**src/rtl/cpu_pkg.sv**
```systemverilog
// Purpose : shared types for the data-memory arbiter (owner encoding, default burst limit).
// Latency : n/a (types and constants only).
// Backpressure: n/a.
package cpu_pkg;

  // Which requester held the DM port in the previous cycle.
  typedef enum logic [1:0] {
    OWN_NONE = 2'd0,
    OWN_CPU  = 2'd1,
    OWN_DBG  = 2'd2
  } owner_e;

  // Default cap on back-to-back debug grants while the CPU is also asking.
  localparam int BURST_MAX_DEF = 4;

endpackage

```
**src/rtl/dm_arbiter_if.sv**
```systemverilog
// Purpose : bundles the CPU, debug and shared data-memory signals of the arbiter.
// Latency : n/a (wiring only).
// Backpressure: cpu_stall holds the CPU; the debug side waits for dbg_ack.
// Ports   : slave = arbiter view, master = requesters + memory view.
interface dm_arbiter_if #(
  parameter int AW = 32
);
  // CPU side
  logic          cpu_req;
  logic          cpu_we;
  logic [AW-1:0] cpu_addr;
  logic [31:0]   cpu_wdata;
  logic [31:0]   cpu_rdata;
  logic          cpu_stall;
  // Debug side
  logic          dbg_req;
  logic          dbg_we;
  logic          dbg_lock;
  logic [AW-1:0] dbg_addr;
  logic [31:0]   dbg_wdata;
  logic [31:0]   dbg_rdata;
  logic          dbg_ack;
  // Shared data-memory port
  logic [AW-1:0] dm_addr;
  logic [31:0]   dm_wdata;
  logic          dm_MemRead;
  logic          dm_MemWrite;
  logic [31:0]   dm_rdata;

  modport slave (
    input  cpu_req, cpu_we, cpu_addr, cpu_wdata,
    output cpu_rdata, cpu_stall,
    input  dbg_req, dbg_we, dbg_lock, dbg_addr, dbg_wdata,
    output dbg_rdata, dbg_ack,
    output dm_addr, dm_wdata, dm_MemRead, dm_MemWrite,
    input  dm_rdata
  );

  modport master (
    output cpu_req, cpu_we, cpu_addr, cpu_wdata,
    input  cpu_rdata, cpu_stall,
    output dbg_req, dbg_we, dbg_lock, dbg_addr, dbg_wdata,
    input  dbg_rdata, dbg_ack,
    input  dm_addr, dm_wdata, dm_MemRead, dm_MemWrite,
    output dm_rdata
  );
endinterface

```
**src/rtl/dm_arbiter_arb_pick.sv**
```systemverilog
// Purpose : combinational grant decision between CPU and debug for one DM port.
// Latency : 0 cycles (pure combinational).
// Backpressure: the loser of a contended cycle simply receives no grant.
// Ports   : cpu_req_i/dbg_req_i/dbg_lock_i requests, owner_i/bcnt_i registered state,
//           cpu_gnt_o/dbg_gnt_o one-hot-or-zero grants.
module arb_pick
  import cpu_pkg::*;
#(
  parameter int BURST_MAX = BURST_MAX_DEF,
  parameter int BW        = $clog2(BURST_MAX + 1)
) (
  input  logic          cpu_req_i,
  input  logic          dbg_req_i,
  input  logic          dbg_lock_i,
  input  owner_e        owner_i,
  input  logic [BW-1:0] bcnt_i,
  output logic          cpu_gnt_o,
  output logic          dbg_gnt_o
);

  localparam logic [BW-1:0] BMAX = BW'(BURST_MAX);

  always_comb begin
    cpu_gnt_o = 1'b0;
    dbg_gnt_o = 1'b0;
    if (cpu_req_i && dbg_req_i) begin
      unique case (owner_i)
        // A locked debug burst keeps the port until its budget is spent.
        OWN_DBG:  if (dbg_lock_i && (bcnt_i < BMAX)) dbg_gnt_o = 1'b1;
                  else                               cpu_gnt_o = 1'b1;
        OWN_CPU:  dbg_gnt_o = 1'b1;
        default:  cpu_gnt_o = 1'b1;
      endcase
    end else begin
      cpu_gnt_o = cpu_req_i;
      dbg_gnt_o = dbg_req_i;
    end
  end

endmodule

```
**src/rtl/dm_arbiter.sv**
```systemverilog
// Purpose : shares one data-memory port between the CPU and a debug master.
// Latency : grant and DM drive in the request cycle; dbg_ack/dbg_rdata one cycle after grant.
// Backpressure: CPU held via cpu_stall; debug request re-arbitrated every cycle until acked.
// Ports   : clk, rst (async, active-high), bus = dm_arbiter_if.slave.
module dm_arbiter
  import cpu_pkg::*;
#(
  parameter int BURST_MAX = BURST_MAX_DEF,
  parameter int AW        = 32
) (
  input  logic         clk,
  input  logic         rst,
  dm_arbiter_if.slave  bus
);

  localparam int              BW   = $clog2(BURST_MAX + 1);
  localparam logic [BW-1:0]   BMAX = BW'(BURST_MAX);

  owner_e        owner_q, owner_d;
  logic [BW-1:0] bcnt_q, bcnt_d;
  logic          dbg_ack_q;
  logic [31:0]   dbg_rdata_q;

  // Requests are masked during reset so the DM port and stall stay quiet.
  logic cpu_req_v, dbg_req_v;
  logic cpu_gnt, dbg_gnt;

  assign cpu_req_v = bus.cpu_req & ~rst;
  assign dbg_req_v = bus.dbg_req & ~rst;

  arb_pick #(
    .BURST_MAX (BURST_MAX),
    .BW        (BW)
  ) u_pick (
    .cpu_req_i  (cpu_req_v),
    .dbg_req_i  (dbg_req_v),
    .dbg_lock_i (bus.dbg_lock),
    .owner_i    (owner_q),
    .bcnt_i     (bcnt_q),
    .cpu_gnt_o  (cpu_gnt),
    .dbg_gnt_o  (dbg_gnt)
  );

  // State register
  always_ff @(posedge clk or posedge rst) begin
    if (rst) begin
      owner_q     <= OWN_NONE;
      bcnt_q      <= '0;
      dbg_ack_q   <= 1'b0;
      dbg_rdata_q <= '0;
    end else begin
      owner_q   <= owner_d;
      bcnt_q    <= bcnt_d;
      dbg_ack_q <= dbg_gnt;
      if (dbg_gnt && !bus.dbg_we) dbg_rdata_q <= bus.dm_rdata;
    end
  end

  // Next-state: the burst counter only advances while the CPU is being held off.
  always_comb begin
    owner_d = OWN_NONE;
    bcnt_d  = '0;
    if (cpu_gnt) begin
      owner_d = OWN_CPU;
    end else if (dbg_gnt) begin
      owner_d = OWN_DBG;
      if (cpu_req_v) bcnt_d = (bcnt_q == BMAX) ? bcnt_q : bcnt_q + BW'(1);
    end
  end

  // Outputs: DM port follows the granted requester, otherwise all zero.
  always_comb begin
    bus.dm_addr     = {AW{1'b0}};
    bus.dm_wdata    = '0;
    bus.dm_MemRead  = 1'b0;
    bus.dm_MemWrite = 1'b0;
    bus.cpu_rdata   = '0;
    if (cpu_gnt) begin
      bus.dm_addr     = bus.cpu_addr;
      bus.dm_wdata    = bus.cpu_wdata;
      bus.dm_MemRead  = ~bus.cpu_we;
      bus.dm_MemWrite = bus.cpu_we;
      bus.cpu_rdata   = bus.dm_rdata;
    end else if (dbg_gnt) begin
      bus.dm_addr     = bus.dbg_addr;
      bus.dm_wdata    = bus.dbg_wdata;
      bus.dm_MemRead  = ~bus.dbg_we;
      bus.dm_MemWrite = bus.dbg_we;
    end
    bus.cpu_stall = cpu_req_v & ~cpu_gnt;
    bus.dbg_ack   = dbg_ack_q;
    bus.dbg_rdata = dbg_rdata_q;
  end

endmodule

```
**src/flat_wrapper.sv**
```systemverilog
// flat-port wrapper written by rule: the top's interface ports become plain ports
module dm_arbiter_flat import cpu_pkg::*;
#(
  parameter int BURST_MAX = BURST_MAX_DEF,
  parameter int AW        = 32
)
  (clk, rst, bus_cpu_req, bus_cpu_we, bus_cpu_addr, bus_cpu_wdata, bus_cpu_rdata, bus_cpu_stall, bus_dbg_req, bus_dbg_we, bus_dbg_lock, bus_dbg_addr, bus_dbg_wdata, bus_dbg_rdata, bus_dbg_ack, bus_dm_addr, bus_dm_wdata, bus_dm_MemRead, bus_dm_MemWrite, bus_dm_rdata);
  dm_arbiter_if #(.AW(AW)) bus_i ();
  input  logic clk;
  input  logic rst;
  input wire logic [$bits(bus_i.cpu_req)-1:0] bus_cpu_req;
  input wire logic [$bits(bus_i.cpu_we)-1:0] bus_cpu_we;
  input wire logic [$bits(bus_i.cpu_addr)-1:0] bus_cpu_addr;
  input wire logic [$bits(bus_i.cpu_wdata)-1:0] bus_cpu_wdata;
  output wire logic [$bits(bus_i.cpu_rdata)-1:0] bus_cpu_rdata;
  output wire logic [$bits(bus_i.cpu_stall)-1:0] bus_cpu_stall;
  input wire logic [$bits(bus_i.dbg_req)-1:0] bus_dbg_req;
  input wire logic [$bits(bus_i.dbg_we)-1:0] bus_dbg_we;
  input wire logic [$bits(bus_i.dbg_lock)-1:0] bus_dbg_lock;
  input wire logic [$bits(bus_i.dbg_addr)-1:0] bus_dbg_addr;
  input wire logic [$bits(bus_i.dbg_wdata)-1:0] bus_dbg_wdata;
  output wire logic [$bits(bus_i.dbg_rdata)-1:0] bus_dbg_rdata;
  output wire logic [$bits(bus_i.dbg_ack)-1:0] bus_dbg_ack;
  output wire logic [$bits(bus_i.dm_addr)-1:0] bus_dm_addr;
  output wire logic [$bits(bus_i.dm_wdata)-1:0] bus_dm_wdata;
  output wire logic [$bits(bus_i.dm_MemRead)-1:0] bus_dm_MemRead;
  output wire logic [$bits(bus_i.dm_MemWrite)-1:0] bus_dm_MemWrite;
  input wire logic [$bits(bus_i.dm_rdata)-1:0] bus_dm_rdata;
  assign bus_i.cpu_req = bus_cpu_req;
  assign bus_i.cpu_we = bus_cpu_we;
  assign bus_i.cpu_addr = bus_cpu_addr;
  assign bus_i.cpu_wdata = bus_cpu_wdata;
  assign bus_cpu_rdata = bus_i.cpu_rdata;
  assign bus_cpu_stall = bus_i.cpu_stall;
  assign bus_i.dbg_req = bus_dbg_req;
  assign bus_i.dbg_we = bus_dbg_we;
  assign bus_i.dbg_lock = bus_dbg_lock;
  assign bus_i.dbg_addr = bus_dbg_addr;
  assign bus_i.dbg_wdata = bus_dbg_wdata;
  assign bus_dbg_rdata = bus_i.dbg_rdata;
  assign bus_dbg_ack = bus_i.dbg_ack;
  assign bus_dm_addr = bus_i.dm_addr;
  assign bus_dm_wdata = bus_i.dm_wdata;
  assign bus_dm_MemRead = bus_i.dm_MemRead;
  assign bus_dm_MemWrite = bus_i.dm_MemWrite;
  assign bus_i.dm_rdata = bus_dm_rdata;
  dm_arbiter #(.BURST_MAX(BURST_MAX), .AW(AW)) u_core (.clk(clk), .rst(rst), .bus(bus_i));
endmodule
```
**config.mk**
```make
export PLATFORM = asap7
export DESIGN_NAME = dm_arbiter_flat
export DESIGN_NICKNAME = d
export VERILOG_FILES = /design/src/rtl/cpu_pkg.sv /design/src/rtl/dm_arbiter_if.sv /design/src/rtl/dm_arbiter_arb_pick.sv /design/src/rtl/dm_arbiter.sv /design/src/flat_wrapper.sv
export SDC_FILE = /design/constraint.sdc
export NUM_CORES = 1
export LEC_CHECK = 0
export ABC_AREA = 1
export BUFFER_PORTS_ARGS = -buffer_cell BUFx2_ASAP7_75t_R
export CAP_MARGIN = 20
export CORE_ASPECT_RATIO = 2
export CORE_MARGIN = 1
export CORE_UTILIZATION = 46
export CORNER = WC
export CTS_BUF_LIST = BUFx4_ASAP7_75t_R BUFx8_ASAP7_75t_R BUFx16f_ASAP7_75t_R
export DETAILED_ROUTE_END_ITERATION = 12
export GPL_ROUTABILITY_DRIVEN = 0
export PLACE_DENSITY = 0.89
export SYNTH_ARGS = -nofsm -noshare
export SYNTH_HDL_FRONTEND = slang
export SYNTH_SLANG_ARGS = --single-unit
```
**constraint.sdc**
```tcl
# times in ps, capacitances in fF
create_clock -name clk -period 830 [get_ports clk]
set_clock_uncertainty 5 [all_clocks]
set_input_delay 83 -clock clk [delete_from_list [all_inputs] [get_ports clk]]
set_output_delay 83 -clock clk [all_outputs]
set_load 1 [all_outputs]
```
## Yosys cells after proc, flatten, opt, wreduce, memory -nomap -nowiden

Index checks and enable logic that the tools add are counted.

- Register bits: 38
- Input bits: 167
- Output and inout bits: 132
- Word-level logic and storage cells: 42

- Add/subtract/negate cells: 1
- Magnitude comparators: 1
- Equal/unequal tests: 4
- Mux-type cells: 21
- Bitwise gates (word level): 7
- Reduce and logical (&&, ||, !) cells: 4

Operators by type and width:

| kind | count |
|---|---|
| $mux 32 | 5 |
| $mux 3 | 4 |
| $mux 1 | 8 |
| $mux 2 | 2 |
| $ne 4x4->1 const B | 1 |
| $not 1->1 | 4 |
| $pmux 1 s2 | 2 |
| $add 3x1->3 const B | 1 |
| $and 1x1->1 | 3 |
| $eq 3x3->1 const B | 1 |
| $logic_and 1x1->1 | 3 |
| $lt 3x3->1 const B | 1 |
| $eq 2x1->1 const B | 1 |
| $eq 2x2->1 const B | 1 |
| $logic_not 1->1 | 1 |

## Depth between registers and ports, before layout

Gate-level depths: netlist of run 1.

- Depth after elaboration: 7
- Mapped depth: 8
- Mapped depth without buffers: 6

## Modules after synthesis

A second synthesis of run 1 with hierarchy kept.

- Cells, all modules: 363
- Area, all modules: 43.361 um2

Modules (own cells, without submodules):

| module | instances | cells each | area an instance (um2) | sequential area each (um2) |
|---|---|---|---|---|
| dm_arbiter | 1 | 347 | 42.107 | 14.405 |
| arb_pick | 1 | 16 | 1.254 | 0.000 |

## Worst setup path before layout of run 1

Ideal clock, no wire load.

- Path type: input-to-output
- Start point: in rst
- End point: out bus_dm_addr[15]
- Data arrival time: 432.0 ps
- Required time: 742.0 ps
- Setup slack: 310.0 ps
- Stages: 7
- Buffers on the path: 2
- Cell sequence: INVx2 -> AND3x2 -> AOI21x1 -> BUFx6f -> BUFx12f -> NAND2x2 -> OAI21x1

- Cells in the longest elaborated chain, start to end: 6
- Elaborated cells between the ends (all ways): 8
- Those cells by class: mux (4); bitwise (3); reduce/logical (1)

RTL lines:

| item | line | source |
|---|---|---|
| start, declared | flat_wrapper.sv:10 | `input logic rst;` |
| $not 1->1 * | dm_arbiter.sv:28, dm_arbiter.sv:29 |  |
| $and 1x1->1 (on tied branches) | dm_arbiter.sv:28, dm_arbiter.sv:29 |  |
| $logic_and 1x1->1 | dm_arbiter_arb_pick.sv:26 | `if (cpu_req_i && dbg_req_i) begin` |
| $mux 1 | dm_arbiter_arb_pick.sv:26 |  |
| $mux 32 | dm_arbiter.sv:84 | `end else if (dbg_gnt) begin` |
| $mux 32 * | dm_arbiter.sv:78 | `if (cpu_gnt) begin` |
| end, declared | flat_wrapper.sv:24 | `output wire logic [$bits(bus_i.dm_addr)-1:0] bus_dm_addr;` |

Every way passes the cells marked *; elsewhere a longest branch is shown, timed or not.

## Worst setup path after layout of run 1

- Start point: reg u_core.bcnt_q[2]
- End point: out bus_dm_wdata[13]

- Cells in the longest elaborated chain, start to end: 7
- Elaborated cells between the ends (all ways): 10
- Those cells by class: order compare (1); mux (8); reduce/logical (1)

RTL lines:

| item | line | source |
|---|---|---|
| start, declared | dm_arbiter.sv:20 | `logic [BW-1:0] bcnt_q, bcnt_d;` |
| start signal, assigned | dm_arbiter.sv:53 | `bcnt_q <= bcnt_d;` |
| $lt 3x3->1 * | dm_arbiter_arb_pick.sv:29 | `OWN_DBG: if (dbg_lock_i && (bcnt_i < BMAX)) dbg_gnt_o = 1'b1;` |
| $logic_and 1x1->1 * | dm_arbiter_arb_pick.sv:29 |  |
| $mux 1 | dm_arbiter_arb_pick.sv:29 |  |
| $pmux 1 s2 | dm_arbiter_arb_pick.sv:27 | `unique case (owner_i)` |
| $mux 1 | dm_arbiter_arb_pick.sv:26 |  |
| $mux 32 | dm_arbiter.sv:84 |  |
| $mux 32 * | dm_arbiter.sv:78 |  |
| end, declared | flat_wrapper.sv:25 | `output wire logic [$bits(bus_i.dm_wdata)-1:0] bus_dm_wdata;` |

Marked as above.

==> results of run 1 <==
==> layer usage <==
metal	up-vias	routed length, microns	track usage (%)
M2	2385	398	19.2
M3	400	729	24.2
M1	1921	-	-
M4	186	208	5.93
M7	-	0	0
M6	0	0	0
M5	0	168	7.19
==> area by class of cell <==
cell class / instances / area (sq um) / area share [%]
Sequential cell: 37 / 14.0 / 18.6
Timing Repair Buffer: 306 / 22.5 / 29.9
Tie cell: 37 / 1.62 / 2.15
Clock buffer: 8 / 0.816 / 1.08
Multi-Input combinational cell: 244 / 27.2 / 36.1
Tap cell: 108 / 3.15 / 4.18
Inverter: 137 / 6.02 / 7.99
==> layout by cell type (no fill, tap or decap) <==
cell type	instances
AND2x2	32
AND2x4	1
AND3x1	4
AND3x2	1
AO21x1	1
AOI21x1	2
BUFx2	302
BUFx4	8
BUFx5	2
BUFx6f	2
DFFASRHQNx1	37
INVx1	135
INVx2	2
NAND2x1	38
NAND2x2	30
NOR2x1	1
OAI21x1	130
OAI22x1	2
OR2x2	1
TIEHIx1	37
XNOR2x2	1
==> synth_stat cells <==
library cell	n
AND2x2	32
AND2x4	1
AND3x1	4
AND3x2	1
AO21x1	1
AOI21x1	2
BUFx12f	4
BUFx2	16
BUFx4f	1
BUFx6f	6
DFFASRHQNx1	37
INVx1	135
INVx2	2
NAND2x1	38
NAND2x2	30
NOR2x1	1
OAI21x1	130
OAI22x1	2
OR2x2	1
TIEHIx1	1
XNOR2x2	1
==> path summary, 6_finish.rpt <==
path / slack (ps) / depth (start not counted) / endpoint / start
setup / recovery: 161 / 6 / bus_dm_wdata[13] / u_core.bcnt_q[2]
hold / removal: 21 / 3 / u_core.bus.dbg_rdata[23] / bus_dm_rdata[23]
setup reg to reg: 300 / 6 / u_core.bus.dbg_rdata[29] / u_core.bcnt_q[2]
hold reg to reg: 90 / 3 / u_core.bus.dbg_rdata[3] / u_core.bus.dbg_rdata[3]
max in group asynchronous: 646 / 3 / u_core.bus.dbg_rdata[16] / rst
min in group asynchronous: 26 / 2 / u_core.bus.dbg_rdata[31] / rst
==> worst register-to-register path: stages (launching register included) <==
cell and delay [ps]:
DFFASRHQNx1 114, NAND2x1 36, OAI21x1 35, AND2x4 44
OAI21x1 124, BUFx2 128, OAI21x1 35
==> report_power, final <==
group | internal (mW) | leakage (nW) | switching [mW] | total [mW]
clock | 0.0135 | 13.2 | 0.0130 | 0.0265
sequential | 0.0437 | 82.0 | 0.00244 | 0.0462
combinational | 0.0338 | 780 | 0.0407 | 0.0754
==> cell families (layout without fill, tap and decap cells) <==
| family | after synthesis | in the layout | synth area share, % |
|---|---|---|---|
| other | 1 | 37 | 0.0866 |
| buffers and inverters | 164 | 451 | 18.3 |
| xor gates and xnor gates | 1 | 1 | 0.318 |
| AOI/OAI and AO/OA | 135 | 135 | 31.2 |
| and+or+nand+nor | 108 | 108 | 22.3 |
| DFF | 37 | 37 | 27.8 |
==> state kept, by name, summed over array words and instances (netlist names) <==
name,flops
u_core.bcnt_q,3
u_core.bus.dbg_rdata,32
u_core.bus.dbg_ack,1
u_core.owner_q,1
==> stage by stage <==
| stage | hold slack [ps] | worst slack (ps) |
|---|---|---|
| floorplan | 82.2 | 310 |
| global placement | 89.8 | 227 |
| detailed placement | 90.4 | 217 |
| CTS | 19.5 | 162 |
| global route | 18.0 | 136 |
| finish | 21.0 | 161 |
==> results.tsv, run 1 <==
stage	metric	value	unit
worst_setup_path	required	742	ps
synth	yosysTopAreaCell	OAI21x1	
sta	post-route-period-util	80.6	%
synth	netlist_instances	446	
placement	numPortBuffers	298	
synth	synth.yosys.seq_area_share	27.8	%
power	peakVddDrop	0.693	mV
status	status	complete, no violations	
cells_and_area	fin_area	75.4	sq um
detailed_routing	antenna_left	0	
die	placementRows	54	
cells_and_area	fin_nets	935	
power	p_leak	875	nW
detailed_routing	viasPerCell	5.58	
worst_setup_path	path_max_fanout	17	
cells_and_area	fillers	545	
synth	synth_top_area_share	30.0	%
die	die_w	9.41	microns
detailed_routing	avgRoutedWirePerCell	1.72	microns
detailed_routing	drt-pass1-iter-count	4	
sta	period_minus_slack	669	ps
worst_setup_path	cp_num_buf_inv	2	
synth	yosysWarnings	1	
global_routing	grt_max_degree	65	
worst_setup_path	worst_path_max_delay_cell	AOI21x1	
hold_path	hp-class	in -> reg	
cts	clk_pin_slew	33	ps
sta	timing.final.max_slew_violations	0	
die	ios	299	
cts	holdBufCountCts	0	
sta	relSlewSlack	16.4	%
cells_and_area	n_antenna_cell	0	
detailed_routing	drt-initial-drc-count	51	
detailed_routing	num_vias	4892	
placement	dp_cells	869	
synth	avgSynthCellArea	0.113	sq um
job	max-cap-violations	0	
worst_setup_path	arrival	581	ps
sta	finalHoldViolCount	0	
global_routing	grt_first_pass_wirelength	2.34	mm
power	power.total	148	uW
cells_and_area	post-route-util	70.4	%
worst_setup_path	cp-end-kind	output port	
die	die_y	16.8	microns
synth	synth_seq_cells	37	
worst_setup_path	cp_cell_sequence	NAND2x1 -> OAI21x1 -> AOI21x1 -> BUFx2 -> OAI21x1 -> BUFx2	
cts	clk_path_buf_depth	2	
global_routing	grt_pass1_vias	5093	
detailed_routing	detail_route.drc_violations	0	
die	initial_core_util	47.2	%
global_routing	gr-usage-all-layers	11.5	%
synth	synth_cell_types	21	
placement	dp_hpwl	1.32	mm
worst_setup_path	path_class	reg -> out	
worst_setup_path	slowest_delay	121	ps
sta	worst_pin_slew	267	ps
sta	finalSetupViolations	0	
die	core	107	sq um
global_routing	grt_overflow	0	
sta	rsz0062_at_grt	false	
sta	max_clock_freq	1500	MHz
cts	cts-root-buf	BUFx4	
cells_and_area	syn_to_final_growth	49.2	%
synth	synth.area.top_cells	OAI21x1 (30%), DFFASRHQNx1 (28%), INVx1 (12%)	
cts	cts_resized	0	
cells_and_area	stdcell_count	877	
worst_setup_path	setup.worst_path.start_class	register	
cells_and_area	drive_gt1_share	49.7	%
sta	tns	0	ps
cts	htreeDepth	2	
cts	clock_sinks	37	
cts	cts_tree	done	
synth	netlist_area	50.5	sq um
cts	cts_made_buffers	5	
cts	clk-insertion-delay-late	81	ps
worst_setup_path	cpLargestDelayFamily	compound AO/OA/AOI/OAI gates	
placement	dpl_cell_area	74.6	sq um
cts	cts_setup_buffers	0	
die	die_area	158	sq um
detailed_routing	wl	1.51	mm
power	powerDensity	1960	nW/um^2
(Power assumes the default switching activity.)
==> inputs of run 2 (changes only) <==
--- a/config.mk
+++ b/config.mk
@@ -10,12 +10,12 @@
 export CAP_MARGIN = 20
 export CORE_ASPECT_RATIO = 2
 export CORE_MARGIN = 1
-export CORE_UTILIZATION = 46
+export CORE_UTILIZATION = 43
 export CORNER = WC
 export CTS_BUF_LIST = BUFx4_ASAP7_75t_R BUFx8_ASAP7_75t_R BUFx16f_ASAP7_75t_R
 export DETAILED_ROUTE_END_ITERATION = 12
 export GPL_ROUTABILITY_DRIVEN = 0
-export PLACE_DENSITY = 0.89
+export PLACE_DENSITY = 0.84
 export SYNTH_ARGS = -nofsm -noshare
 export SYNTH_HDL_FRONTEND = slang
 export SYNTH_SLANG_ARGS = --single-unit
==> constraint.sdc (replaced) <==
# times in ps, capacitances in fF
create_clock -name clk -period 670 [get_ports clk]
set_clock_uncertainty 5 [all_clocks]
set_input_delay 67 -clock clk [delete_from_list [all_inputs] [get_ports clk]]
set_output_delay 67 -clock clk [all_outputs]
set_load 1 [all_outputs]
==> run 2 against run 1 <==
Effect of this change:
- clock-buffer cell count fell by 1
- final area rose by 0.23%
- flip-flop and latch count did not move
- largest power group unchanged
- sequential power rose by 24%
- critical path type unchanged
==> results.tsv, run 2 (same netlist as run 1, synthesis figures left out) <==
stage	metric	value	unit
worst_setup_path	worstRegToRegCells	6	
die	placementRows	56	
cells_and_area	n_antenna_cell	0	
die	initial_core_util	43.9	%
worst_setup_path	cp_cell_sequence	NAND2x1 -> OAI21x1 -> AOI21x1 -> BUFx6f -> NAND2x1 -> OAI21x1 -> BUFx2	
worst_setup_path	arrival	525	ps
hold_path	hp-class	in -> reg	
hold_path	whs_path_depth	3	
sta	worst_pin_slew	265	ps
worst_setup_path	slowest_delay	114	ps
cts	cts_tree	done	
global_routing	gr-usage-all-layers	10.9	%
worst_setup_path	path_class	reg -> out	
detailed_routing	antenna_left	0	
cts	cts_made_buffers	5	
worst_setup_path	required	598	ps
cts	cts-root-buf	BUFx4	
sta	timing.final.max_slew_violations	0	
global_routing	grt_overflow	0	
cells_and_area	fin_nets	935	
detailed_routing	wl_m2	372	microns
sta	rsz0062_at_grt	false	
die	ios	299	
detailed_routing	routed-wl-m4	229	microns
cells_and_area	fillers	624	
sta	finalHoldViolCount	0	
die	core	115	sq um
global_routing	grt_pass1_vias	5024	
cells_and_area	register_area	14.0	sq um
worst_setup_path	rr_startpoint	u_core.bcnt_q[2]	
cells_and_area	final_cell_mix	BUFx2 (301), INVx1 (135), OAI21x1 (130), NAND2x1 (38)	
detailed_routing	detail_route.drc_violations	0	
cts	clock_sinks	37	
job	max-cap-violations	0	
detailed_routing	avgRoutedWirePerCell	1.71	microns
sta	tns	0	ps
power	power.total	185	uW
detailed_routing	drt-initial-drc-count	86	
cts	clk-insertion-delay-late	79	ps
sta	period_minus_slack	597	ps
status	status	complete, no violations	
detailed_routing	m3WireLength	741	microns
sta	fin_hold_ws	4.82	ps
power	powerDensity	2440	nW/um^2
global_routing	grt_max_degree	60	
die	die_area	167	sq um
cells_and_area	largest_register_ffs	32	
worst_setup_path	cp-end-kind	output port	
hold_path	holdPathEnd	u_core.bus.dbg_rdata[9]	
cts	htreeDepth	2	
placement	dp_hpwl	1.34	mm
cells_and_area	multi_input_area	27.2	sq um
worst_setup_path	r2r_slack	173	ps
worst_setup_path	r2r-end	u_core.bus.dbg_rdata[2]	
worst_setup_path	path_max_fanout	59	
cts	cts_resized	0	
die	die_y	17.3	microns
detailed_routing	drt-pass1-iter-count	4	
sta	max_clock_freq	1680	MHz
power	peakVddDrop	0.725	mV
hold_path	worstHoldStart	bus_dm_rdata[9]	
placement	numPortBuffers	298	
cts	cts_setup_buffers	0	
detailed_routing	wl	1.51	mm
sta	post-route-period-util	89.1	%
detailed_routing	viasPerCell	5.52	
worst_setup_path	setup.worst_path.start_class	register	
sta	finalSetupViolations	0	
global_routing	grt_first_pass_wirelength	2.31	mm
cells_and_area	syn_to_final_growth	49.6	%
detailed_routing	num_vias	4866	
power	p_leak	876	nW
worst_setup_path	cpLargestDelayFamily	buffers and inverters	
sta	relSlewSlack	17.3	%
die	die_w	9.66	microns
cts	clk_pin_slew	34	ps
cts	clk_path_buf_depth	2	
cells_and_area	post-route-util	65.6	%
cells_and_area	drive_gt1_share	49.7	%
worst_setup_path	worst_path_max_delay_cell	DFFASRHQNx1	
cells_and_area	final_common_cell	BUFx2	
worst_setup_path	cp_num_buf_inv	2	
[run 2: metal layers]
metal / up-vias / share of wire [%] / GRT usage, %
M6: 2 / 0 / 0
M5: 2 / 11 / 6.84
M3: 408 / 49 / 23.6
M1: 1921 / - / -
M2: 2357 / 25 / 17.6
M7: - / 0 / 0
M4: 176 / 15 / 5.12
[run 2: stage by stage]
stage | cell area [sq um] | std cells | setup slack (ps)
2_1_floorplan | 52.1 | 482 | 182
3_3_place_gp | 74.6 | 872 | 161
3_5_place_dp | 74.6 | 872 | 150
4_1_cts | 75.6 | 881 | 73.1
5_1_grt | 75.6 | 881 | 47.4
6_report | 75.6 | 881 | 73.2
[run 2: timing repair]
| action | in CTS | in global routing |
|---|---|---|
| hold endpoints to repair | 5 | 0 |
| endpoints found under the setup margin | 0 | 0 |
| hold buffers | 1 | 0 |
[run 2: worst max-delay path by stage]
stage	slack, ps	to	start	cells after the start
floorplan	182	bus_dm_addr[15]	rst	7
global placement	161	bus_dm_addr[1]	rst	8
detailed placement	150	bus_dm_addr[8]	rst	8
CTS	73	bus_dm_wdata[27]	u_core.bcnt_q[2]	7
global route	47	bus_dm_addr[2]	u_core.bcnt_q[2]	7
finish	73	bus_dm_wdata[27]	u_core.bcnt_q[2]	7
[run 2: area by class of cell]
class                      count  share of cell area [%]
multi-input combinational    244                    36.0
timing repair buffer         306                    29.8
sequential                    37                    18.6
inverter                     137                    7.97
tap                          112                    4.32
tie                           37                    2.14
clock buffer                   7                    1.14
clock inverter                 1                  0.0772
[run 2: worst min-delay path, cell delays in order]
cell and delay (ps):
BUFx2 24, INVx1 13, OAI21x1 13
[run 2: report_power, final]
part	internal [mW]	total (mW)	switching, mW
Clock	0.0187	0.0347	0.0161
Combinational	0.0420	0.0928	0.0501
Sequential	0.0541	0.0571	0.00291
==> inputs of run 3 (changes only) <==
--- a/config.mk
+++ b/config.mk
@@ -13,9 +13,12 @@
 export CORE_UTILIZATION = 43
 export CORNER = WC
 export CTS_BUF_LIST = BUFx4_ASAP7_75t_R BUFx8_ASAP7_75t_R BUFx16f_ASAP7_75t_R
+export CTS_CLUSTER_DIAMETER = 30
 export DETAILED_ROUTE_END_ITERATION = 12
 export GPL_ROUTABILITY_DRIVEN = 0
+export HOLD_SLACK_MARGIN = 8.0
 export PLACE_DENSITY = 0.84
+export RECOVER_POWER = 100
 export SYNTH_ARGS = -nofsm -noshare
 export SYNTH_HDL_FRONTEND = slang
 export SYNTH_SLANG_ARGS = --single-unit
==> run 3 against run 2 <==
Effect of this change:
- critical path depth shrank 1
- clock-buffer cell count is the same
- critical endpoint is now bus_dm_MemRead
- register-to-register slack lost 36 ps
- core utilization grew 1.1 points
- sequential power is essentially flat
- flip-flop and latch count is the same
- combinational power grew 2%
- first-iteration DRC count shrank 7.0%
==> results.tsv, run 3 (same netlist as run 1, synthesis figures left out) <==
stage	metric	value	unit
detailed_routing	num_vias	5018	
power	p_leak	892	nW
global_routing	grt_pass1_vias	5137	
sta	timing.final.max_slew_violations	0	
placement	pre_cts_ws	150	ps
sta	rsz0062_at_grt	false	
cells_and_area	drive_gt1_share	50.0	%
cells_and_area	fin_nets	962	
cells_and_area	fin_area	76.8	sq um
die	die_area	167	sq um
power	peakVddDrop	0.750	mV
worst_setup_path	path_class	reg -> out	
cells_and_area	stdcell_count	908	
cells_and_area	fillers	608	
cells_and_area	n_antenna_cell	0	
placement	dp_cells	872	
sta	worst_slack	75.7	ps
power	powerDensity	2430	nW/um^2
cts	htreeDepth	2	
global_routing	grt_overflow	0	
global_routing	grt_max_degree	60	
sta	post-route-period-util	88.7	%
detailed_routing	antenna_left	0	
cts	cts_resized	0	
cts	clk-insertion-delay-late	79	ps
die	die_w	9.66	microns
global_routing	gr-usage-all-layers	11.3	%
hold_path	hp-class	in -> reg	
worst_setup_path	setup.worst_path.start_class	register	
sta	relSlewSlack	16.9	%
die	ios	299	
placement	dp_hpwl	1.34	mm
sta	finalHoldViolCount	0	
sta	tns	0	ps
placement	dpl_cell_area	74.6	sq um
worst_setup_path	required	598	ps
global_routing	grt_first_pass_wirelength	2.39	mm
worst_setup_path	cp-end-kind	output port	
status	status	complete, no violations	
job	max-cap-violations	0	
cells_and_area	largest_register_ffs	32	
cts	cts_tree	done	
sta	max_clock_freq	1680	MHz
cells_and_area	final_cell_mix	BUFx2 (329), INVx1 (136), OAI21x1 (130), NAND2x1 (48)	
worst_setup_path	path_max_fanout	17	
placement	numPortBuffers	298	
sta	period_minus_slack	594	ps
detailed_routing	drt-pass1-iter-count	4	
cts	clock_sinks	37	
cts	cts_made_buffers	5	
cells_and_area	syn_to_final_growth	52.1	%
detailed_routing	wl	1.57	mm
die	initial_core_util	43.9	%
detailed_routing	detail_route.drc_violations	0	
sta	finalSetupViolations	0	
die	die_y	17.3	microns
sta	worst_pin_slew	266	ps
detailed_routing	avgRoutedWirePerCell	1.73	microns
cts	clk_path_buf_depth	2	
sta	fin_hold_ws	11.5	ps
worst_setup_path	arrival	522	ps
detailed_routing	viasPerCell	5.53	
detailed_routing	drt-initial-drc-count	80	
cts	clk_pin_slew	31	ps
die	core	115	sq um
cells_and_area	final_common_cell	BUFx2	
die	placementRows	56	
cts	cts-root-buf	BUFx4	
==> run 3: cell types whose count changed in the layout (fill, tap and decap cells not counted) <==
cell,change
AND2x4,-1
NAND2x2,-10
NAND2x1,+10
AND2x2,+1
INVx1,+1
BUFx2,+28
BUFx5,-1
INVx2,-1
==> run 3: final timing paths <==
kind                                           from                        to  slack [ps]  depth (start not counted)
max reg2reg                        u_core.bcnt_q[2]   u_core.bus.dbg_rdata[2]         136                          6
max in group asynchronous                       rst   u_core.bus.dbg_rdata[4]         455                          4
min in group asynchronous                       rst          u_core.bcnt_q[1]          29                          3
min                                 bus_dm_rdata[4]   u_core.bus.dbg_rdata[4]          11                          3
min reg2reg                u_core.bus.dbg_rdata[30]  u_core.bus.dbg_rdata[30]          88                          3
max                                u_core.bcnt_q[2]            bus_dm_MemRead          76                          6
==> run 3: report_power, final <==
part / leakage (nW) / total [mW] / internal [mW] / switching [mW]
registers: 82.0 / 0.0571 / 0.0541 / 0.00292
clock network: 15.6 / 0.0348 / 0.0187 / 0.0162
logic: 794 / 0.0944 / 0.0432 / 0.0504
==> run 3: timing repair <==
| item | CTS | global route |
|---|---|---|
| hold buffers | 24 | 4 |
| hold endpoints to repair | 28 | 4 |
| setup buffers | 0 | 0 |
==> run 3: worst max-delay path, stage by stage, from the launching register on <==
cell and delay [ps]:
DFFASRHQNx1 114, NAND2x1 36, OAI21x1 33, AND2x2 48, OAI21x1 124, OAI21x1 44, BUFx2 44
==> run 3: area by class of cell <==
class                   count  area (sq um)  area share (%)
multi-input cells         244          26.6            34.6
repair buffers            333          24.4            31.8
flip-flops and latches     37          14.0            18.3
inverters                 137          6.01            7.82
well taps                 112          3.27            4.25
tie cells                  37          1.62            2.11
clock buffers               7         0.860            1.12
clock inverters             1        0.0583          0.0759
==> run 3: layer usage <==
layer  vias to the layer above  track usage [%]  routed length, microns
M5                           0             6.67                     159
M2                        2441             18.4                     393
M6                           0                0                       0
M3                         428             24.5                     775
M7                           -                0                       0
M4                         174             5.35                     240
M1                        1975                -                       -
==> run 3: per-stage QoR <==
step,util (%),power [mW]
2_1_floorplan,-,0.113
3_3_place_gp,64.8,0.150
3_5_place_dp,64.8,0.152
4_1_cts,67.1,0.188
5_1_grt,66.7,0.194
6_report,66.7,0.186
